### config.mk
export PLATFORM = asap7
export DESIGN_NAME = alu_op_issuer
export DESIGN_NICKNAME = d
export VERILOG_FILES = /design/src/rtl/alu_pkg.sv /design/src/rtl/alu_beat_timer.sv /design/src/rtl/alu_op_issuer.sv
export SDC_FILE = /design/constraint.sdc
export NUM_CORES = 1
export LEC_CHECK = 0
export BUFFER_PORTS_ARGS = -buffer_cell BUFx2_ASAP7_75t_R
export CAP_MARGIN = 20
export CORE_MARGIN = 2.5
export CORE_UTILIZATION = 50
export CORNER = TC
export DETAILED_ROUTE_END_ITERATION = 8
export GPL_ROUTABILITY_DRIVEN = 0
export PLACE_DENSITY_LB_ADDON = 0.3
export REMOVE_ABC_BUFFERS = 1
export SLEW_MARGIN = 40
export SYNTH_ARGS = -nofsm -noshare
export SYNTH_HDL_FRONTEND = slang
export SYNTH_SLANG_ARGS = --single-unit
### constraint.sdc
# times in ps, capacitances in fF
create_clock -name CLK -period 250 [get_ports CLK]
set_input_delay 25 -clock CLK [delete_from_list [all_inputs] [get_ports CLK]]
set_output_delay 25 -clock CLK [all_outputs]
set_load 1 [all_outputs]
### src/rtl/alu_pkg.sv
// Shared types and constants for the ALU operand issuer.
// Beat encodings, multiply commands, FSM states, response flag indices.
package alu_pkg;

  localparam logic [1:0] INP_NONE = 2'b00;
  localparam logic [1:0] INP_A    = 2'b01;
  localparam logic [1:0] INP_B    = 2'b10;
  localparam logic [1:0] INP_AB   = 2'b11;

  localparam logic [3:0] CMD_MUL_INC = 4'd9;
  localparam logic [3:0] CMD_MUL_SHL = 4'd10;

  typedef enum logic [2:0] {
    S_IDLE,
    S_BEAT_A,
    S_GAP,
    S_BEAT_B,
    S_WAIT_RES,
    S_RESP
  } issuer_state_e;

  // resp_flags = {ERR,OFLOW,COUT,G,L,E}
  localparam int FLG_E     = 0;
  localparam int FLG_L     = 1;
  localparam int FLG_G     = 2;
  localparam int FLG_COUT  = 3;
  localparam int FLG_OFLOW = 4;
  localparam int FLG_ERR   = 5;
  localparam int FLG_W     = 6;

endpackage

### src/rtl/alu_beat_timer.sv
// Loadable down-counter timing the inter-beat gap and result latency.
// Ports: clk, rst, load, load_val in; done high while count is 1 or less.
module alu_beat_timer #(
  parameter int W = 5
) (
  input  logic         clk,
  input  logic         rst,
  input  logic         load,
  input  logic [W-1:0] load_val,
  output logic         done
);

  logic [W-1:0] count_q;
  logic [W-1:0] count_d;

  always_comb begin
    count_d = count_q;
    if (load) begin
      count_d = load_val;
    end else if (count_q != '0) begin
      count_d = count_q - 1'b1;
    end
  end

  always_ff @(posedge clk or posedge rst) begin
    if (rst) begin
      count_q <= '0;
    end else begin
      count_q <= count_d;
    end
  end

  // A loaded value of N keeps the owning state for exactly N cycles;
  // zero or one both end after a single cycle.
  assign done = (count_q <= W'(1));

endmodule

### src/rtl/alu_op_issuer.sv
// Drives ALU operand beats from a request handshake, returns RES/flags.
// Ports: req_* in, OPA/OPB/CMD/MODE/CIN/CE/INP_VALID to ALU, resp_* out.
module alu_op_issuer
  import alu_pkg::*;
#(
  parameter int WIDTH      = 8,
  parameter int CMD_W      = 4,
  parameter int RES_LAT    = 1,
  parameter int MUL_LAT    = 2,
  parameter int WAIT_LIMIT = 16,
  parameter int GAP_W      = 5
) (
  input  logic               CLK,
  input  logic               RST,
  input  logic               req_valid,
  output logic               req_ready,
  input  logic [WIDTH-1:0]   req_opa,
  input  logic [WIDTH-1:0]   req_opb,
  input  logic [CMD_W-1:0]   req_cmd,
  input  logic               req_mode,
  input  logic               req_cin,
  input  logic               req_split,
  input  logic [GAP_W-1:0]   req_gap,
  output logic [WIDTH-1:0]   OPA,
  output logic [WIDTH-1:0]   OPB,
  output logic [CMD_W-1:0]   CMD,
  output logic               MODE,
  output logic               CIN,
  output logic               CE,
  output logic [1:0]         INP_VALID,
  input  logic [2*WIDTH-1:0] RES,
  input  logic               G,
  input  logic               L,
  input  logic               E,
  input  logic               ERR,
  input  logic               COUT,
  input  logic               OFLOW,
  output logic               resp_valid,
  input  logic               resp_ready,
  output logic [2*WIDTH-1:0] resp_res,
  output logic [FLG_W-1:0]   resp_flags,
  output logic               resp_late
);

  localparam logic [GAP_W:0]   WAIT_LIM = (GAP_W+1)'(WAIT_LIMIT);
  localparam logic [GAP_W-1:0] LAT_RES  = GAP_W'(RES_LAT);
  localparam logic [GAP_W-1:0] LAT_MUL  = GAP_W'(MUL_LAT);

  issuer_state_e state_q, state_d;

  logic [WIDTH-1:0] a_q, a_d;
  logic [WIDTH-1:0] b_q, b_d;
  logic [CMD_W-1:0] cmd_q, cmd_d;
  logic             mode_q, mode_d;
  logic             cin_q, cin_d;
  logic             split_q, split_d;
  logic [GAP_W-1:0] gap_q, gap_d;
  logic             late_q, late_d;

  logic [WIDTH-1:0] opa_q, opa_d;
  logic [WIDTH-1:0] opb_q, opb_d;
  logic [CMD_W-1:0] cmd_o_q, cmd_o_d;
  logic             mode_o_q, mode_o_d;
  logic             cin_o_q, cin_o_d;
  logic             ce_q, ce_d;
  logic [1:0]       iv_q, iv_d;

  logic               rv_q, rv_d;
  logic [2*WIDTH-1:0] rres_q, rres_d;
  logic [FLG_W-1:0]   rfl_q, rfl_d;
  logic               rlate_q, rlate_d;

  logic             tmr_load;
  logic [GAP_W-1:0] tmr_val;
  logic             tmr_done;

  // Beat fields come straight from the request on the accept cycle,
  // because the latched copies only settle at that same edge.
  logic             from_req;
  logic [WIDTH-1:0] src_a, src_b;
  logic [CMD_W-1:0] src_cmd;
  logic             src_mode, src_cin, src_split;
  logic             is_mul;
  logic [GAP_W:0]   gap_p1;

  assign from_req  = (state_q == S_IDLE);
  assign src_a     = from_req ? req_opa   : a_q;
  assign src_b     = from_req ? req_opb   : b_q;
  assign src_cmd   = from_req ? req_cmd   : cmd_q;
  assign src_mode  = from_req ? req_mode  : mode_q;
  assign src_cin   = from_req ? req_cin   : cin_q;
  assign src_split = from_req ? req_split : split_q;

  assign is_mul = mode_q &&
    ((cmd_q == CMD_W'(CMD_MUL_INC)) ||
     (cmd_q == CMD_W'(CMD_MUL_SHL)));

  assign gap_p1 = {1'b0, req_gap} + (GAP_W+1)'(1);

  always_comb begin
    state_d  = state_q;
    a_d      = a_q;
    b_d      = b_q;
    cmd_d    = cmd_q;
    mode_d   = mode_q;
    cin_d    = cin_q;
    split_d  = split_q;
    gap_d    = gap_q;
    late_d   = late_q;
    rv_d     = rv_q;
    rres_d   = rres_q;
    rfl_d    = rfl_q;
    rlate_d  = rlate_q;
    tmr_load = 1'b0;
    tmr_val  = gap_q;

    unique case (state_q)
      S_IDLE: begin
        if (req_valid) begin
          a_d     = req_opa;
          b_d     = req_opb;
          cmd_d   = req_cmd;
          mode_d  = req_mode;
          cin_d   = req_cin;
          split_d = req_split;
          gap_d   = req_gap;
          late_d  = req_split && (gap_p1 >= WAIT_LIM);
          state_d = req_split ? S_BEAT_A : S_BEAT_B;
        end
      end
      S_BEAT_A: begin
        tmr_load = 1'b1;
        tmr_val  = gap_q;
        state_d  = (gap_q == '0) ? S_BEAT_B : S_GAP;
      end
      S_GAP: begin
        if (tmr_done) state_d = S_BEAT_B;
      end
      S_BEAT_B: begin
        tmr_load = 1'b1;
        tmr_val  = is_mul ? LAT_MUL : LAT_RES;
        state_d  = S_WAIT_RES;
      end
      S_WAIT_RES: begin
        if (tmr_done) begin
          rres_d           = RES;
          rfl_d[FLG_ERR]   = ERR;
          rfl_d[FLG_OFLOW] = OFLOW;
          rfl_d[FLG_COUT]  = COUT;
          rfl_d[FLG_G]     = G;
          rfl_d[FLG_L]     = L;
          rfl_d[FLG_E]     = E;
          rlate_d          = late_q;
          rv_d             = 1'b1;
          state_d          = S_RESP;
        end
      end
      S_RESP: begin
        if (resp_ready) begin
          rv_d    = 1'b0;
          state_d = S_IDLE;
        end
      end
      default: state_d = S_IDLE;
    endcase
  end

  // ALU-side outputs are registered off the next state so they line
  // up with the state they belong to; unused fields hold their value.
  always_comb begin
    opa_d    = opa_q;
    opb_d    = opb_q;
    cmd_o_d  = cmd_o_q;
    mode_o_d = mode_o_q;
    cin_o_d  = cin_o_q;
    ce_d     = 1'b0;
    iv_d     = INP_NONE;

    unique case (state_d)
      S_BEAT_A: begin
        ce_d     = 1'b1;
        iv_d     = INP_A;
        opa_d    = src_a;
        cmd_o_d  = src_cmd;
        mode_o_d = src_mode;
        cin_o_d  = src_cin;
      end
      S_GAP, S_WAIT_RES: begin
        ce_d = 1'b1;
      end
      S_BEAT_B: begin
        ce_d     = 1'b1;
        iv_d     = src_split ? INP_B : INP_AB;
        opb_d    = src_b;
        cmd_o_d  = src_cmd;
        mode_o_d = src_mode;
        cin_o_d  = src_cin;
        if (!src_split) opa_d = src_a;
      end
      default: ;
    endcase
  end

  always_ff @(posedge CLK or posedge RST) begin
    if (RST) begin
      state_q  <= S_IDLE;
      a_q      <= '0;
      b_q      <= '0;
      cmd_q    <= '0;
      mode_q   <= 1'b0;
      cin_q    <= 1'b0;
      split_q  <= 1'b0;
      gap_q    <= '0;
      late_q   <= 1'b0;
      opa_q    <= '0;
      opb_q    <= '0;
      cmd_o_q  <= '0;
      mode_o_q <= 1'b0;
      cin_o_q  <= 1'b0;
      ce_q     <= 1'b0;
      iv_q     <= INP_NONE;
      rv_q     <= 1'b0;
      rres_q   <= '0;
      rfl_q    <= '0;
      rlate_q  <= 1'b0;
    end else begin
      state_q  <= state_d;
      a_q      <= a_d;
      b_q      <= b_d;
      cmd_q    <= cmd_d;
      mode_q   <= mode_d;
      cin_q    <= cin_d;
      split_q  <= split_d;
      gap_q    <= gap_d;
      late_q   <= late_d;
      opa_q    <= opa_d;
      opb_q    <= opb_d;
      cmd_o_q  <= cmd_o_d;
      mode_o_q <= mode_o_d;
      cin_o_q  <= cin_o_d;
      ce_q     <= ce_d;
      iv_q     <= iv_d;
      rv_q     <= rv_d;
      rres_q   <= rres_d;
      rfl_q    <= rfl_d;
      rlate_q  <= rlate_d;
    end
  end

  alu_beat_timer #(
    .W(GAP_W)
  ) u_timer (
    .clk      (CLK),
    .rst      (RST),
    .load     (tmr_load),
    .load_val (tmr_val),
    .done     (tmr_done)
  );

  // Held low through reset so nothing is offered while RST is high.
  assign req_ready  = (state_q == S_IDLE) && !RST;
  assign OPA        = opa_q;
  assign OPB        = opb_q;
  assign CMD        = cmd_o_q;
  assign MODE       = mode_o_q;
  assign CIN        = cin_o_q;
  assign CE         = ce_q;
  assign INP_VALID  = iv_q;
  assign resp_valid = rv_q;
  assign resp_res   = rres_q;
  assign resp_flags = rfl_q;
  assign resp_late  = rlate_q;

endmodule
### asap7_excerpts/config.mk
# Some lines of asap7/config.mk
# The design's config.mk overrides what is set with ?=.
export DONT_USE_CELLS          = *x1p*_ASAP7* *xp*_ASAP7*
export DONT_USE_CELLS          += SDF* ICG*
export IO_PLACER_H             ?= M4
export IO_PLACER_V             ?= M5
export MIN_ROUTING_LAYER       ?= M2
export MIN_CLK_ROUTING_LAYER   ?= M4
export MAX_ROUTING_LAYER       ?= M7
### asap7_excerpts/tech.lef
# Some lines of asap7/lef/asap7_tech_1x_201209.lef
LAYER M1
  TYPE ROUTING ;
  DIRECTION VERTICAL ;
  PITCH 0.036 ;
  WIDTH 0.018 ;
END M1
LAYER M2
  TYPE ROUTING ;
  DIRECTION HORIZONTAL ;
  WIDTH 0.018 ;
  PITCH 0.045 0.036 ;
END M2
LAYER M3
  TYPE ROUTING ;
  DIRECTION VERTICAL ;
  PITCH 0.036 ;
  WIDTH 0.018 ;
END M3
LAYER M4
  TYPE ROUTING ;
  DIRECTION HORIZONTAL ;
  PITCH 0.048 ;
  WIDTH 0.024 ;
END M4
LAYER M5
  TYPE ROUTING ;
  DIRECTION VERTICAL ;
  PITCH 0.048 ;
  WIDTH 0.024 ;
END M5
LAYER M6
  TYPE ROUTING ;
  DIRECTION HORIZONTAL ;
  PITCH 0.064 ;
  WIDTH 0.032 ;
END M6
LAYER M7
  TYPE ROUTING ;
  DIRECTION VERTICAL ;
  PITCH 0.064 ;
  WIDTH 0.032 ;
  TYPE ROUTING ;
  DIRECTION VERTICAL ;
END M7
# Some lines of asap7/lef/asap7sc7p5t_28_R_1x_220121a.lef
SITE asap7sc7p5t
  CLASS CORE ;
  SIZE 0.054 BY 0.270 ;
END asap7sc7p5t
### asap7_excerpts/setRC.tcl
# Some lines of asap7/setRC.tcl
# kohm/um and fF/um, for estimates until the routed wires are extracted.
set_layer_rc -layer M2 -resistance 4.62311E-02 -capacitance 1.84542E-01
set_layer_rc -layer M3 -resistance 3.63251E-02 -capacitance 1.53955E-01
set_layer_rc -layer M4 -resistance 2.03083E-02 -capacitance 1.89434E-01
set_layer_rc -layer M5 -resistance 1.93005E-02 -capacitance 1.71593E-01
set_layer_rc -layer M6 -resistance 1.18619E-02 -capacitance 1.76146E-01
set_layer_rc -layer M7 -resistance 1.25311E-02 -capacitance 1.47030E-01
set_wire_rc -signal -resistance 3.23151E-02 -capacitance 1.73323E-01
set_wire_rc -clock -resistance 5.13971E-02 -capacitance 1.44549E-01
### asap7_excerpts/cells.lib
/* An excerpt, not the whole library; the values are those that the flow read. It holds, for a
   selection of cell families, the type with the most total area after synthesis of run 1. It also
   covers part of the worst setup path after layout of run 1. Delay tables are given for some arcs
   of that path. Of an arc's conditions, only those that set its delay on the path are kept. Units
   and nominal conditions, the same in each file, are given once. Other cells, attributes and tables
   are omitted. */
/* asap7/lib/NLDM/asap7sc7p5t_AO_RVT_TT_nldm_211120.lib.gz */
library (asap7sc7p5t_AO_RVT_TT_nldm_211120) {
  delay_model : table_lookup;
  capacitive_load_unit (1,ff);
  leakage_power_unit : "1pW";
  time_unit : "1ps";
  voltage_unit : "1V";
  nom_temperature : 25;
  nom_voltage : 0.7;
  operating_conditions (PVT_0P7V_25C) {
    process : 1;
    temperature : 25;
    voltage : 0.7;
  }
  lu_table_template (delay_template_7x7_x1) {
    variable_1 : input_net_transition;
    variable_2 : total_output_net_capacitance;
  }
  cell (AO221x1_ASAP7_75t_R) {
    area : 0.1458;
    pin (Y) {
      direction : output;
      function : "(A1 * A2) + (B1 * B2) + (C)";
      timing () {
        related_pin : "C";
        timing_sense : positive_unate;
        timing_type : combinational;
        when : "(A1 * !A2 * B1 * !B2)";
        cell_fall (delay_template_7x7_x1) {
          index_1 ("5, 10, 20, 40, 80, 160, 320");
          index_2 ("0.72, 1.44, 2.88, 5.76, 11.52, 23.04, 46.08");
          values ( \
            "29.3357, 32.9187, 38.8571, 49.1869, 68.3254, 105.827, 180.539", \
            "30.5744, 34.1732, 40.1273, 50.4464, 69.597, 107.093, 181.801", \
            "33.0316, 36.6469, 42.5917, 52.9165, 72.0667, 109.566, 184.281", \
            "37.7708, 41.3825, 47.3508, 57.5929, 76.772, 114.264, 188.982", \
            "45.1711, 48.9458, 55.1423, 65.6682, 84.9871, 122.51, 197.221", \
            "55.6067, 59.6719, 66.0975, 76.8383, 96.315, 134.085, 208.878", \
            "70.2011, 74.6807, 81.5841, 92.6948, 112.337, 150.068, 225.149" \
          );
        }
      }
    }
    pin (A1) {
      direction : input;
      capacitance : 0.47191;
    }
    pin (A2) {
      direction : input;
      capacitance : 0.437606;
    }
    pin (B1) {
      direction : input;
      capacitance : 0.517836;
    }
    pin (B2) {
      direction : input;
      capacitance : 0.484954;
    }
    pin (C) {
      direction : input;
      capacitance : 0.481658;
    }
  }
}
/* asap7/lib/NLDM/asap7sc7p5t_INVBUF_RVT_TT_nldm_220122.lib.gz */
library (asap7sc7p5t_INVBUF_RVT_TT_nldm_211120) {
  lu_table_template (delay_template_7x7_x1) {
    variable_1 : input_net_transition;
    variable_2 : total_output_net_capacitance;
  }
  cell (BUFx3_ASAP7_75t_R) {
    area : 0.08748;
    pin (Y) {
      direction : output;
      function : "A";
      timing () {
        related_pin : "A";
        timing_sense : positive_unate;
        timing_type : combinational;
        cell_fall (delay_template_7x7_x1) {
          index_1 ("5, 10, 20, 40, 80, 160, 320");
          index_2 ("1.44, 2.88, 5.76, 11.52, 23.04, 46.08, 92.16");
          values ( \
            "16.6395, 18.8667, 22.6254, 29.2754, 41.9648, 67.0208, 116.975", \
            "18.3329, 20.5664, 24.3236, 30.9962, 43.6936, 68.7655, 118.733", \
            "22.0225, 24.2364, 27.9728, 34.4761, 47.1618, 72.2073, 122.171", \
            "28.2286, 30.5576, 34.4179, 41.1153, 53.6814, 78.6843, 128.637", \
            "36.802, 39.3076, 43.3931, 50.3196, 63.009, 88.0221, 137.98", \
            "48.5232, 51.374, 55.7983, 62.9923, 75.8811, 100.929, 150.946", \
            "64.3952, 67.6884, 72.6856, 80.5673, 93.6845, 118.575, 168.232" \
          );
        }
      }
    }
    pin (A) {
      direction : input;
      capacitance : 0.62959;
    }
  }
}
/* asap7/lib/NLDM/asap7sc7p5t_OA_RVT_TT_nldm_211120.lib.gz */
library (asap7sc7p5t_OA_RVT_TT_nldm_211120) {
  lu_table_template (delay_template_7x7_x1) {
    variable_1 : input_net_transition;
    variable_2 : total_output_net_capacitance;
  }
  cell (OA21x2_ASAP7_75t_R) {
    area : 0.10206;
    leakage_power () {
      value : 177.822;
    }
    pin (Y) {
      direction : output;
      function : "(A1 * B) + (A2 * B)";
    }
    pin (A1) {
      direction : input;
      capacitance : 0.554684;
    }
    pin (A2) {
      direction : input;
      capacitance : 0.584891;
    }
    pin (B) {
      direction : input;
      capacitance : 0.572654;
    }
  }
  cell (OAI21x1_ASAP7_75t_R) {
    area : 0.11664;
    pin (Y) {
      direction : output;
      function : "(!A1 * !A2) + (!B)";
      timing () {
        related_pin : "B";
        timing_sense : negative_unate;
        timing_type : combinational;
        when : "(!A1 * A2)";
        cell_rise (delay_template_7x7_x1) {
          index_1 ("5, 10, 20, 40, 80, 160, 320");
          index_2 ("0.72, 1.44, 2.88, 5.76, 11.52, 23.04, 46.08");
          values ( \
            "5.88369, 7.38164, 10.3578, 16.1743, 27.6714, 50.6539, 96.2304", \
            "7.60253, 9.22537, 12.1412, 17.976, 29.5605, 52.441, 97.9558", \
            "10.0604, 12.2765, 15.8883, 21.7398, 33.3176, 56.1454, 101.611", \
            "13.3827, 16.5399, 21.5145, 29.0774, 40.9278, 63.4128, 109.339", \
            "17.9001, 22.2885, 29.1687, 39.7426, 55.1024, 79.0053, 123.973", \
            "23.9921, 30.0369, 39.4875, 54.3169, 75.889, 107.361, 154.853", \
            "32.6278, 40.5544, 53.4187, 73.6242, 103.975, 147.918, 211.22" \
          );
        }
      }
    }
    pin (A1) {
      direction : input;
      capacitance : 1.1124;
    }
    pin (A2) {
      direction : input;
      capacitance : 0.952497;
    }
    pin (B) {
      direction : input;
      capacitance : 1.25069;
    }
  }
}
/* asap7/lib/NLDM/asap7sc7p5t_SEQ_RVT_TT_nldm_220123.lib */
library (asap7sc7p5t_SEQ_RVT_TT_nldm_220123) {
  cell (DFFASRHQNx1_ASAP7_75t_R) {
    area : 0.37908;
    leakage_power () {
      value : 288.555;
    }
    pin (QN) {
      direction : output;
      function : "IQN";
    }
    pin (CLK) {
      direction : input;
      capacitance : 0.462899;
    }
    pin (D) {
      direction : input;
      capacitance : 0.561679;
    }
    pin (RESETN) {
      direction : input;
      capacitance : 0.73979;
    }
    pin (SETN) {
      direction : input;
      capacitance : 1.07945;
    }
    ff (IQN,IQNN) {
      clear : "!SETN";
      clocked_on : "CLK";
      next_state : "!D";
      preset : "!RESETN";
    }
  }
}
/* asap7/lib/NLDM/asap7sc7p5t_SIMPLE_RVT_TT_nldm_211120.lib.gz */
library (asap7sc7p5t_SIMPLE_RVT_TT_nldm_211120) {
  cell (NAND2x1_ASAP7_75t_R) {
    area : 0.08748;
    leakage_power () {
      value : 91.2355;
    }
    pin (Y) {
      direction : output;
      function : "(!A) + (!B)";
    }
    pin (A) {
      direction : input;
      capacitance : 0.990183;
    }
    pin (B) {
      direction : input;
      capacitance : 0.990331;
    }
  }
}
==> After elaboration in Yosys (flattened, before gate mapping) <==
Cells that the tools add are included.
W data, S select, Z words.
{ "op_classes": {"n_addsub": 2, "magnitude_cmp": 2, "eq_ne": 14, "muxes": 26, "reduce_logical": 18} }
{ "ops": {"columns": ["operator", "count"], "rows": [
  ["$mux W8", 3],
  ["$pmux W3 S6", 1],
  ["$pmux W8 S2", 1],
  ["$mux W5", 3],
  ["$eq A3 B2 Y1 const B", 4],
  ["$mux W3", 4],
  ["$eq A3 B3 Y1 const B", 3],
  ["$mux W1", 9],
  ["$eq A4 B4 Y1 const B", 2],
  ["$add A5 B1 Y6 const B", 1],
  ["$eq A3 B1 Y1 const B", 2],
  ["$ge A6 B5 Y1 const B", 1],
  ["$ne A2 B2 Y1 const B", 3],
  ["$reduce_and A2 Y1", 3],
  ["$reduce_bool A2 Y1", 3],
  ["$le A5 B1 Y1 const B", 1],
  ["$logic_not A5 Y1", 1],
  ["$reduce_bool A5 Y1", 1],
  ["$sub A5 B1 Y5 const B", 1],
  ["$mux W2", 2],
  ["$mux W4", 1],
  ["$pmux W2 S2", 1],
  ["$reduce_or A2 Y1", 2],
  ["$reduce_or A4 Y1", 1],
  ["other kinds (6)", 8]
]} }
{ "totals": {"regBits": 86, "input_bits": 54, "out_inout_bits": 50} }

==> Logic depth before layout (Yosys ltp) <==
Gate-level depths: netlist of run 1.
{ "depth": {"ltp_word": 6, "ltp_mapped": 8, "mapped_depth_nobuf": 6} }

==> Cells and area by module <==
A second synthesis of run 1 with hierarchy kept.
{ "hier_totals": {"hier_cells": 409, "hier_area_um2": 62.052} }
{ "modules_own_cells": {"columns": ["module", "instances", "cells_each", "area_per_inst_um2", "seq_area_each_um2"], "rows": [
  ["alu_op_issuer", 1, 378, 57.708, 30.705],
  ["alu_beat_timer", 1, 31, 4.345, 1.895]
]} }

==> Least setup slack after synthesis of run 1 <==
OpenSTA, ideal clock, no wires.
{ "synth_path": {"path_type": "reg-to-reg", "startpoint": "register u_timer.count_q[1]", "endpoint": "register rfl_q[5], in the netlist resp_flags[5]", "setup_time_ps": 18.8, "arrival_time_ps": 267.3, "required_ps": 231.2, "slack_ps": -36.2, "stages_incl_launch_ff": 8, "path_cell_list": "DFFASRHQNx1 > AND4x2 > INVx1 > OR4x1 > BUFx3 > BUFx6f > NAND2x1 > OA21x2"} }
{ "synth_between": {"elab_chain_cells": 2} }
{ "synth_rtl": {"columns": ["element", "line", "rtl"], "rows": [
  ["start: declaration", "alu_beat_timer.sv:13", "logic [W-1:0] count_q;"],
  ["start signal: assignment", "alu_beat_timer.sv:29", "count_q <= count_d;"],
  ["$le A5 B1 Y1", "alu_beat_timer.sv:35", "assign done = (count_q <= W'(1));"],
  ["$reduce_and A2 Y1 (no source line)", null, null],
  ["end signal: assignment", "alu_op_issuer.sv:245", "rfl_q <= rfl_d;"],
  ["end: declaration", "alu_op_issuer.sv:70", "logic [FLG_W-1:0] rfl_q, rfl_d;"]
]} }
Every way passes these cells.
A chain may end at the register's enable or synchronous reset.

==> Final worst setup path of run 1 <==
{ "layout_path": {"startpoint": "register state_q[0]", "endpoint": "register opa_q[1], in the netlist OPA[1]"} }
{ "layout_between": {"elab_chain_cells": 5, "elab_cells_between_ends": 20, "cone_classes": "8 x eq/ne; 9 x mux; 3 x reduce/logical"} }
{ "layout_rtl": {"columns": ["element", "line", "rtl"], "rows": [
  ["start: declaration", "alu_op_issuer.sv:49", "issuer_state_e state_q, state_d;"],
  ["start signal: assignment", "alu_op_issuer.sv:227", "state_q <= state_d;"],
  ["$eq A3 B3 Y1 (tied with other cells)", "alu_op_issuer.sv:117", "unique case (state_q)"],
  ["$pmux W3 S6", "alu_op_issuer.sv:117", null],
  ["$eq A3 B2 Y1 / $eq A3 B1 Y1 (equally long branches)", "alu_op_issuer.sv:179", "unique case (state_d)"],
  ["$ne A2 B2 Y1 (no source line) / $reduce_bool A2 Y1 (equally long branches)", null, null],
  ["$reduce_and A2 Y1 (no source line)", null, null],
  ["end signal: assignment", "alu_op_issuer.sv:236", "opa_q <= opa_d;"],
  ["end: declaration", "alu_op_issuer.sv:60", "logic [WIDTH-1:0] opa_q, opa_d;"]
]} }
Parallel ways exist; a longest one is shown, timed or not. The select of a mux whose other input is x is not followed.

==> Use of the excerpt's cells after synthesis of run 1 <==
{ "synth_cell_usage": {"columns": ["cell", "count", "total_area_um2"], "rows": [
  ["DFFASRHQNx1", 86, 32.601],
  ["OA21x2", 54, 5.511],
  ["NAND2x1", 50, 4.374],
  ["OAI21x1", 8, 0.933],
  ["BUFx3", 3, 0.262],
  ["AO221x1", 1, 0.146],
  ["other types (30)", 217, 18.517],
  ["total", 419, 62.344]
]} }

==> Slew, load and delay along the final worst setup path of run 1 <==
Loads are pin plus wire capacitance. Wire resistance can move a delay away from a plain table lookup.
{ "layout_launch": {"path_type": "reg-to-reg", "launch_clock_arrival_ps": 63.7} }
{ "layout_arcs": {"columns": ["cell", "pins", "edges", "input_wire_delay_ps", "input_slew_ps", "fanout", "load_fF", "cell_delay_ps"], "rows": [
  ["DFFASRHQNx1", "CLK -> QN", "rise -> fall", 0.0, 25.0, 2, 1.97, 67.9],
  ["BUFx6f", "A -> Y", "fall -> fall", 0.1, 32.2, 5, 5.25, 26.5],
  ["BUFx3", "A -> Y", "fall -> fall", 0.8, 12.1, 3, 2.38, 20.4],
  ["OA211x2", "A1 -> Y", "fall -> fall", 0.2, 10.4, 2, 1.51, 33.2],
  ["AO221x1", "C -> Y", "fall -> fall", 0.1, 15.6, 2, 2.45, 39.5],
  ["BUFx3", "A -> Y", "fall -> fall", 0.4, 24.4, 4, 4.35, 27.2],
  ["OR3x1", "A -> Y", "fall -> fall", 0.6, 15.6, 1, 1.36, 31.5],
  ["OAI21x1", "B -> Y", "fall -> rise", 0.1, 16.4, 1, 0.76, 9.3]
]} }
{ "layout_capture": {"arrival_time_ps": 321.7, "required_ps": 294.5, "slack_ps": -27.2} }

==> flow_summary.toml, run 1 <==
[status]
outcome = "finished, violations left"
failed_checks = "negative setup slack"

[setup_path]
cpLargestDelayFamily = "compound AO/OA/AOI/OAI gates"
cpMaxStageDelayCell = "DFFASRHQNx1"
crit_path_end_kind = "flip-flop"
r2r_end = "OPA[1]$_DFFE_PP0P_"
worstPathCellList = "BUFx6f -> BUFx3 -> OA211x2 -> AO221x1 -> BUFx3 -> OR3x1 -> OAI21x1"
start_kind = "flip-flop"
required_ps = 295
reg2reg_from = "state_q[0]$_DFF_PP0_"
worstPathArrival_ps = 322
cp_num_cells = 7
reg2reg_depth = 7
cp_num_buf_inv = 3
endpoint = "OPA[1]$_DFFE_PP0P_"
max_stage_delay_ps = 68
path_class = "flip-flop to flip-flop"
crit_path_frequent_cell = "BUFx3"
rrSetupSlack_ps = -27
crit_start = "state_q[0]$_DFF_PP0_"
critPathMaxFanout = 5

[synth]
yosys_warnings = 1
syn-cell-area_um2 = 62.3
synthCells = 419
syn_avg_cell_area_um2 = 0.149
ys.flop_type = "DFFASRHQNx1"
ys_async_sr_fraction_pct = 100
synth_cell_types = 36
yosysSeqAreaShare_pct = 52.3
ys_ff_latch = 86

[timing]
fin_ws_ps = -27.2
finalSetupViolCount = 49
setup_tns_ps = -1048
fin_skew_ps = 4.47
hold_slack_ps = 3.42
worst_pin_slew_ps = 116
fin_crit_sh_pct = 111
max_slew_margin_pct = 63.6
post-route-min-period_ps = 277
rsz0062_at_grt = "yes"
fmax_mhz = 3610
timing_hold_violations_final = 0
final_max_slew_viol_count = 0

[detailed_routing]
routedWlPerCell_um = 1.81
first_pass_iters = 4
drt_wl_total_um = 1510
detail-route-antenna-nets = 0
drt_iter0_markers = 88
drc_errors = 0
viasPerCell = 5.97
vias = 4984

[floorplanning]
core_area_um2 = 120
die_h_um = 16.2
rows = 40
fp.dieW_um = 16.2
dieArea_um2 = 261
start_util_pct = 51.9
pin_count = 104

[job]
max_cap_violations = 0

[global_routing]
grt_usage_pct = 6.99
grt_first_pass_wirelength_um = 2420
gr-total-overflow = 0
grt_pass1_vias = 4829
grt_start_max_net_pins = 35

[clock_network]
clk_pin_slew_ps = 25
clock-sinks = 86
cts_buffers = 9
clockBufferDepth = 2
cts_tree = "built"
clk_latency_ps = 64
root_buffer = "BUFx4"
htree_levels = 3

[placement]
dp.cells = 707
io_buffer_count = 103
hpwlAfterDp_um = 1040

[power_and_ir_drop]
ir_drop_mv = 13.0
finalPower_w = 0.00246
p_leak_nw = 66.6
p_per_area_mw_per_mm2 = 27200

[final_layout]
nNetsFinal = 805
area_growth_pct = 45.2
drive_gt1_share_pct = 50.5
diodes = 0
fin_cells = 835

[hold_path]
hp-class = "primary input to flip-flop"
## area by class of cell
class	count	area (µm²)
Inverter	65	3.03
Sequential cell	86	32.6
Tap cell	80	2.33
Fill cell	562	29.6
Clock inverter	1	0.0729
Clock buffer	14	1.39
Multi-Input combinational cell	246	26.2
Tie cell	86	3.76
Timing Repair Buffer	257	21.1
## cell families (layout without fill, tap and decap cells)
logic type      after synthesis  in the layout  synth area share [%]
xor+xnor                      4              4                  1.03
flops                        86             86                  52.3
buf+inv                      87            337                  8.35
simple gates                126            127                  18.8
other cells                   1             86                0.0702
compound gates              115            115                  19.5
## Yosys cell counts (2+ instances only)
library cell   n  area, µm²
NOR2x1        25       2.19
AND2x2         4      0.350
OA211x2        4      0.467
OR3x1         13       1.14
NAND2x1       50       4.37
OR4x1          2      0.204
AND4x2         4      0.467
XOR2x2         2      0.321
BUFx8          2      0.350
NAND3x1        2      0.321
BUFx6f         3      0.437
BUFx3          3      0.262
BUFx2         13      0.948
OR2x2          2      0.175
OA21x2        54       5.51
AO32x1         3      0.350
AOI21x1       18       2.10
OAI21x1        8      0.933
AND3x1        18       1.57
INVx1         64       2.80
AO21x1        24       2.10
DFFASRHQNx1   86       32.6
XNOR2x2        2      0.321
## sequential cells by signal, summed over array words and instances, names as in the netlist, 3 cells and up
| name | cells |
|---|---|
| CMD | 4 |
| OPA | 8 |
| OPB | 8 |
| a_q | 8 |
| b_q | 8 |
| cmd_q | 4 |
| gap_q | 5 |
| resp_flags | 6 |
| resp_res | 16 |
| state_q | 3 |
| u_timer.count_q | 5 |
## power by group
group	total, W	leakage (nW)	switching [W]	internal, W
Sequential	0.000861	15.8	0.000157	0.000703
Clock	0.000223	1.66	0.000127	0.0000954
Combinational	0.00138	49.1	0.000621	0.000760
## cell usage in the layout (no fill, tap or decap), types with 2 or more instances in the layout
| master | instances |
|---|---|
| BUFx3 | 33 |
| XOR2x2 | 2 |
| INVx1 | 60 |
| BUFx4 | 9 |
| AND4x2 | 4 |
| AO21x1 | 24 |
| AND2x2 | 4 |
| DFFASRHQNx1 | 86 |
| BUFx12f | 2 |
| INVx2 | 2 |
| AO32x1 | 3 |
| AND3x1 | 17 |
| NAND2x1 | 28 |
| OR2x2 | 2 |
| NAND2x2 | 24 |
| OR4x2 | 2 |
| XNOR2x2 | 2 |
| OA211x2 | 4 |
| OA21x2 | 54 |
| NOR2x1 | 25 |
| BUFx6f | 21 |
| OAI21x1 | 8 |
| TIEHIx1 | 86 |
| INVx3 | 3 |
| BUFx2 | 205 |
| AOI21x1 | 18 |
| OR3x1 | 13 |
## layer usage
metal | wire length, µm | up-vias | global-route usage (%) | share of wire (%)
M3 | 731 | 277 | 14.0 | 48
M7 | 0 | - | 0 | 0
M5 | 66 | 0 | 2.12 | 4.4
M2 | 536 | 2726 | 14.6 | 35
M6 | 0 | 0 | 0 | 0
M1 | - | 1928 | - | -
M4 | 178 | 53 | 3.47 | 12
## worst reg2reg max path, delay by kind of cell (launching register included)
| family | cells | stage delay [ps] |
|---|---|---|
| compound gates | 3 | 82 |
| flops | 1 | 68 |
| simple gates | 1 | 32 |
| buf+inv | 3 | 76 |
## how the worst min path moves through the flow
| stage | cells past startpoint | end | slack (ps) | startpoint |
|---|---|---|---|---|
| final | 3 | gap_q[2]$_DFFE_PP0P_ | 3 | req_gap[2] |
| after global routing | 3 | gap_q[2]$_DFFE_PP0P_ | 0.1 | req_gap[2] |
| after CTS | 3 | b_q[3]$_DFFE_PP0P_ | 0.01 | req_opb[3] |
| after detailed placement | 2 | resp_res[8]$_DFFE_PP0P_ | 52 | RES[8] |
| after global placement | 2 | resp_res[8]$_DFFE_PP0P_ | 52 | RES[8] |
| after floorplan | 1 | a_q[0]$_DFFE_PP0P_ | 36 | req_opa[0] |
## metrics by stage
stage | utilization (%) | worst slack [ps] | instance area, µm²
final | 75.3 | -27.2 | 90.5
after global routing | 75.3 | -31.1 | 90.5
after CTS | 73.3 | -24.4 | 88.1
after detailed placement | 65.1 | -26.2 | 78.2
after global placement | 65.1 | -23.0 | 78.2
after floorplan | - | -239 | 63.8
## timing repair
item                                   CTS  global route
resized for setup                       38            15
hold buffers                            79            18
gates cloned                             7             0
setup buffers                            8             1
pin swaps                               14             4
setup endpoints to repair               49            49
endpoints found under the hold margin   79            18
Power figures use the tool's default switching activity.
==> run 2: changes to the inputs <==
--- a/config.mk
+++ b/config.mk
@@ -7,7 +7,7 @@
 export LEC_CHECK = 0
 export BUFFER_PORTS_ARGS = -buffer_cell BUFx2_ASAP7_75t_R
 export CAP_MARGIN = 20
-export CORE_MARGIN = 2.5
+export CORE_MARGIN = 1
 export CORE_UTILIZATION = 50
 export CORNER = TC
 export DETAILED_ROUTE_END_ITERATION = 8
==> run 2 against run 1 <==
Compared with the run above: final cell count is 0.60% higher; critical path depth is 1 lower; global-route usage is 2.3 points higher; maximum frequency is 1.6% lower; register-to-register slack worse by 4 ps; wire length is 10% lower; core utilization is 0.53 points lower; the run still ends with negative setup slack unresolved; largest power group unchanged; clock skew is 0.17 ps lower; clock-buffer cell count is 1 lower; flip-flop and latch count stayed put; critical path type unchanged; via count is 0.68% higher.
==> flow_summary.toml, run 2 (synthesis results as in run 1) <==
[status]
outcome = "finished, violations left"
failed_checks = "negative setup slack"

[global_routing]
gr-total-overflow = 0
grt.m2_usage_pct = 20.3
grt_pass1_vias = 4830
m3_usage_pct = 19.4
grt_first_pass_wirelength_um = 2160
grt_busiest_layer = "M2"
gr-usage-m4_pct = 2.77
grt_start_max_net_pins = 42
grt_usage_pct = 9.31

[timing]
fin_ws_ps = -31.6
hold_slack_ps = 8.72
worst_pin_slew_ps = 127
rsz0062_at_grt = "yes"
post-route-min-period_ps = 282
max_slew_margin_pct = 60.2
setup_tns_ps = -1412
fmax_mhz = 3550
timing_hold_violations_final = 0
final_max_slew_viol_count = 0
finalSetupViolCount = 73
fin_crit_sh_pct = 113
fin_skew_ps = 4.30

[detailed_routing]
drt_wl_total_um = 1360
detail-route-antenna-nets = 0
drt_iter0_markers = 72
vias = 5018
wl_m3_um = 704
first_pass_iters = 3
routed-wl-m4_um = 115
routedWlPerCell_um = 1.62
wl_m2_um = 492
drc_errors = 0
viasPerCell = 5.97

[final_layout]
fin_cells = 840
diodes = 0
largest_register_ffs = 16
layout_commonest_cell = "BUFx2"
nNetsFinal = 808
mostFrequentLayoutCells = "BUFx2, DFFASRHQNx1, TIEHIx1, INVx1, OA21x2"
area_growth_pct = 47.7
drive_gt1_share_pct = 50.5

[clock_network]
clk_pin_slew_ps = 25
clock-sinks = 86
htree_levels = 3
clk_latency_ps = 63
clockBufferDepth = 2
cts_buffers = 9
cts_tree = "built"
root_buffer = "BUFx4"

[hold_path]
hp-class = "primary input to asynchronous set/reset pin"

[setup_path]
start_kind = "flip-flop"
critPathMaxFanout = 6
crit_path_end_kind = "flip-flop"
path_class = "flip-flop to flip-flop"
worstPathArrival_ps = 329
required_ps = 298

[floorplanning]
core_area_um2 = 123
rows = 41
start_util_pct = 50.6
die_h_um = 13.2
pin_count = 104
dieArea_um2 = 173
fp.dieW_um = 13.2

[placement]
hpwlAfterDp_um = 920
io_buffer_count = 103
dp.cells = 711

[power_and_ir_drop]
ir_drop_mv = 13.2
p_leak_nw = 69.7
p_per_area_mw_per_mm2 = 27600

[job]
max_cap_violations = 0
run 2: path summary, 6_finish.rpt:
check / startpoint / endpoint / slack (ps) / cells past startpoint
min in group CLK: resp_ready / resp_valid$_DFFE_PP0P_ / 11 / 4
max in group asynchronous: RST / u_timer.count_q[2]$_DFFE_PP0P_ / 150 / 4
hold reg to reg: OPA[4]$_DFFE_PP0P_ / OPA[4]$_DFFE_PP0P_ / 57 / 1
setup reg to reg: state_q[1]$_DFF_PP0_ / OPA[0]$_DFFE_PP0P_ / -32 / 6
setup / recovery: state_q[1]$_DFF_PP0_ / OPA[0]$_DFFE_PP0P_ / -32 / 6
hold / removal: RST / OPA[1]$_DFFE_PP0P_ / 9 / 3
run 2: layout make-up:
cell class                      instances  area, µm²
Clock buffer                           13       1.57
Clock inverter                          2      0.160
Fill cell                             555       31.0
Inverter                               65       2.99
Multi-Input combinational cell        246       26.4
Sequential cell                        86       32.6
Tap cell                               82       2.39
Tie cell                               86       3.76
Timing Repair Buffer                  260       22.2
run 2: power by group:
part / total (W) / internal [W] / switching, W
combinational: 0.00143 / 0.000798 / 0.000633
clock: 0.000252 / 0.000119 / 0.000133
sequential: 0.000861 / 0.000703 / 0.000157
total: 0.00254 / 0.00162 / 0.000923
run 2: per-layer routing:
metal	part of all wire [%]	vias up
M7	0	-
M5	3.5	0
M6	0	0
M1	-	1934
M3	52	295
M2	36	2738
M4	8.5	51
run 2: critical path, cell delays in order (launching register included):
cell and delay [ps]:
DFFASRHQNx1 84, BUFx3 35, OA211x2 39, AO221x1 40
BUFx3 28, OR3x1 31, OAI21x1 9
run 2: timing repair:
action / CTS / global route
cloned: 2 / 4
endpoints found under the setup margin: 60 / 75
endpoints found under the hold margin: 86 / 13
hold buffers: 85 / 13
gates resized for setup: 29 / 32
setup buffers: 6 / 5
pin swaps: 15 / 4
run 2: through the flow:
step           worst slack (ps)  instance area, µm²  power (W)  utilization [%]
6_report                  -31.6                92.1    0.00254             74.8
3_3_place_gp              -28.9                78.3    0.00204             63.6
4_1_cts                   -28.3                88.5    0.00243             71.8
5_1_grt                   -35.6                92.1    0.00263             74.8
3_5_place_dp              -33.4                78.3    0.00206             63.6
2_1_floorplan              -239                63.8    0.00168                -
==> run 3: changes to the inputs <==
--- a/config.mk
+++ b/config.mk
@@ -13,6 +13,7 @@
 export DETAILED_ROUTE_END_ITERATION = 8
 export GPL_ROUTABILITY_DRIVEN = 0
 export PLACE_DENSITY_LB_ADDON = 0.3
+export RECOVER_POWER = 100
 export REMOVE_ABC_BUFFERS = 1
 export SLEW_MARGIN = 40
 export SYNTH_ARGS = -nofsm -noshare
==> run 3 against run 2 <==
Compared with the run above: the run ends with max-slew violations, negative setup slack unresolved; non-clock buffer count is the same; die area unchanged; clock skew is 0.056 ps higher; worst setup slack about the same.
==> flow_summary.toml, run 3 (synthesis results as in run 1) <==
[status]
outcome = "finished, violations left"
failed_checks = "max-slew violations, negative setup slack"

[clock_network]
cts_buffers = 9
clockBufferDepth = 2
clk_latency_ps = 63
clk_pin_slew_ps = 25
root_buffer = "BUFx4"
clock-sinks = 86
htree_levels = 3
cts_tree = "built"

[detailed_routing]
wl_m3_um = 709
vias = 5024
drc_errors = 0
routed.top_layer = "M5"
detail-route-antenna-nets = 0
viasPerCell = 5.98
drt_wl_total_um = 1360
routed-wl-m4_um = 113
routedWlPerCell_um = 1.62
drt_iter0_markers = 89
first_pass_iters = 3
wl_m2_um = 489

[timing]
fin_crit_sh_pct = 113
fin_skew_ps = 4.36
fmax_mhz = 3550
fin_ws_ps = -31.6
timing_hold_violations_final = 0
post-route-min-period_ps = 282
finalSetupViolCount = 73
worst_pin_slew_ps = 346
max_slew_margin_pct = -8.12
rsz0062_at_grt = "yes"
final_max_slew_viol_count = 42

[power_and_ir_drop]
p_per_area_mw_per_mm2 = 27600
finalPower_w = 0.00254
p_seq_share_pct = 33.9
swShare_pct = 36.3
p_int_w = 0.00162
ir_drop_mv = 13.2
clockPowerShare_pct = 9.9
p_leak_nw = 69.3
power_frac_comb_pct = 56.2
power_switching_w = 0.000923

[final_layout]
fill_cells = 557
area_growth_pct = 47.4
mostFrequentLayoutCells = "BUFx2, DFFASRHQNx1, TIEHIx1, INVx1, OA21x2"
nNetsFinal = 808
drive_gt1_share_pct = 50.4
layout_commonest_cell = "BUFx2"
largest_register_ffs = 16
utilization_pct = 74.6
diodes = 0

[global_routing]
grt_first_pass_wirelength_um = 2160
gr-total-overflow = 0
grt_start_max_net_pins = 42
grt_usage_pct = 9.31
grt_pass1_vias = 4830

[floorplanning]
start_util_pct = 50.6
rows = 41
die_h_um = 13.2
fp.dieW_um = 13.2
dieArea_um2 = 173
pin_count = 104
core_area_um2 = 123

[setup_path]
rrSetupSlack_ps = -32
reg2reg_from = "state_q[1]$_DFF_PP0_"
reg2reg_depth = 6
start_kind = "flip-flop"
worstPathArrival_ps = 330
crit_path_end_kind = "flip-flop"
path_class = "flip-flop to flip-flop"
r2r_end = "OPA[0]$_DFFE_PP0P_"
required_ps = 298
critPathMaxFanout = 6

[hold_path]
min_from = "resp_ready"
hold_end = "resp_valid$_DFFE_PP0P_"
hp-class = "primary input to flip-flop"
whs_path_depth = 4

[placement]
hpwlAfterDp_um = 920
dp_slack_ps = -33.4
io_buffer_count = 103

[job]
max_cap_violations = 0
run 3: changes by cell type in the layout (fill, tap and decap cells not counted):
cell    delta
INVx3      -1
BUFx6f     -3
INVx1      +1
BUFx3      +2
BUFx2      +1
run 3: cell type report:
type                    count  area [µm²]  share of cell area (%)
flip-flops and latches     86        32.6                    35.5
multi-input cells         246        26.4                    28.7
repair buffers            260        22.1                    24.0
tie cells                  86        3.76                    4.09
inverters                  65        2.96                    3.22
well taps                  82        2.39                    2.60
clock buffers              13        1.57                    1.71
clock inverters             2       0.160                   0.175
run 3: worst max path at each step:
| stage | from | endpoint | slack (ps) |
|---|---|---|---|
| 2_1_floorplan | state_q[1]$_DFF_PP0_ | a_q[0]$_DFFE_PP0P_ | -239 |
| 3_3_place_gp | state_q[1]$_DFF_PP0_ | OPA[1]$_DFFE_PP0P_ | -29 |
| 3_5_place_dp | state_q[1]$_DFF_PP0_ | OPA[4]$_DFFE_PP0P_ | -33 |
| 4_1_cts | state_q[1]$_DFF_PP0_ | OPA[1]$_DFFE_PP0P_ | -28 |
| 5_1_grt | state_q[1]$_DFF_PP0_ | OPA[1]$_DFFE_PP0P_ | -36 |
| 6_report | state_q[1]$_DFF_PP0_ | OPA[0]$_DFFE_PP0P_ | -32 |
run 3: per-layer routing:
layer / up-vias / global-route usage (%)
M6: 0 / 0
M5: 0 / 3.20
M4: 51 / 2.77
M3: 295 / 19.4
M1: 1934 / -
M2: 2744 / 20.3
M7: - / 0
run 3: timing repair:
| action | in CTS | in global routing |
|---|---|---|
| gates resized for setup | 29 | 32 |
| pin swaps | 15 | 4 |
| hold endpoints to repair | 86 | 13 |
| setup buffers | 6 | 5 |
| gates cloned | 2 | 4 |
| endpoints found under the setup margin | 60 | 75 |
| hold buffers | 85 | 13 |
run 3: per-stage QoR:
step                TNS, ps  instances  hold slack [ps]  area, µm²
finish                -1523        840             11.2       91.9
global route          -1903        840             8.72       91.9
CTS                   -1069        818           0.0153       88.5
detailed placement    -1145        711             52.3       78.3
global placement       -964        711             52.3       78.3
floorplan            -13748        482             35.7       63.8
run 3: power by group through the flow:
stage | logic (W) | registers (W) | clock network (W)
after floorplan | 0.000813 | 0.000863 | 0
after global placement | 0.00118 | 0.000856 | 0
after detailed placement | 0.00120 | 0.000861 | 0
after CTS | 0.00133 | 0.000844 | 0.000254
after global routing | 0.00149 | 0.000872 | 0.000266
final | 0.00143 | 0.000860 | 0.000252
run 3: critical path, cell delays in order (launching register included):
cell,delay [ps]
DFFASRHQNx1,84
BUFx3,35
OA211x2,39
AO221x1,40
BUFx3,28
OR3x1,31
OAI21x1,9
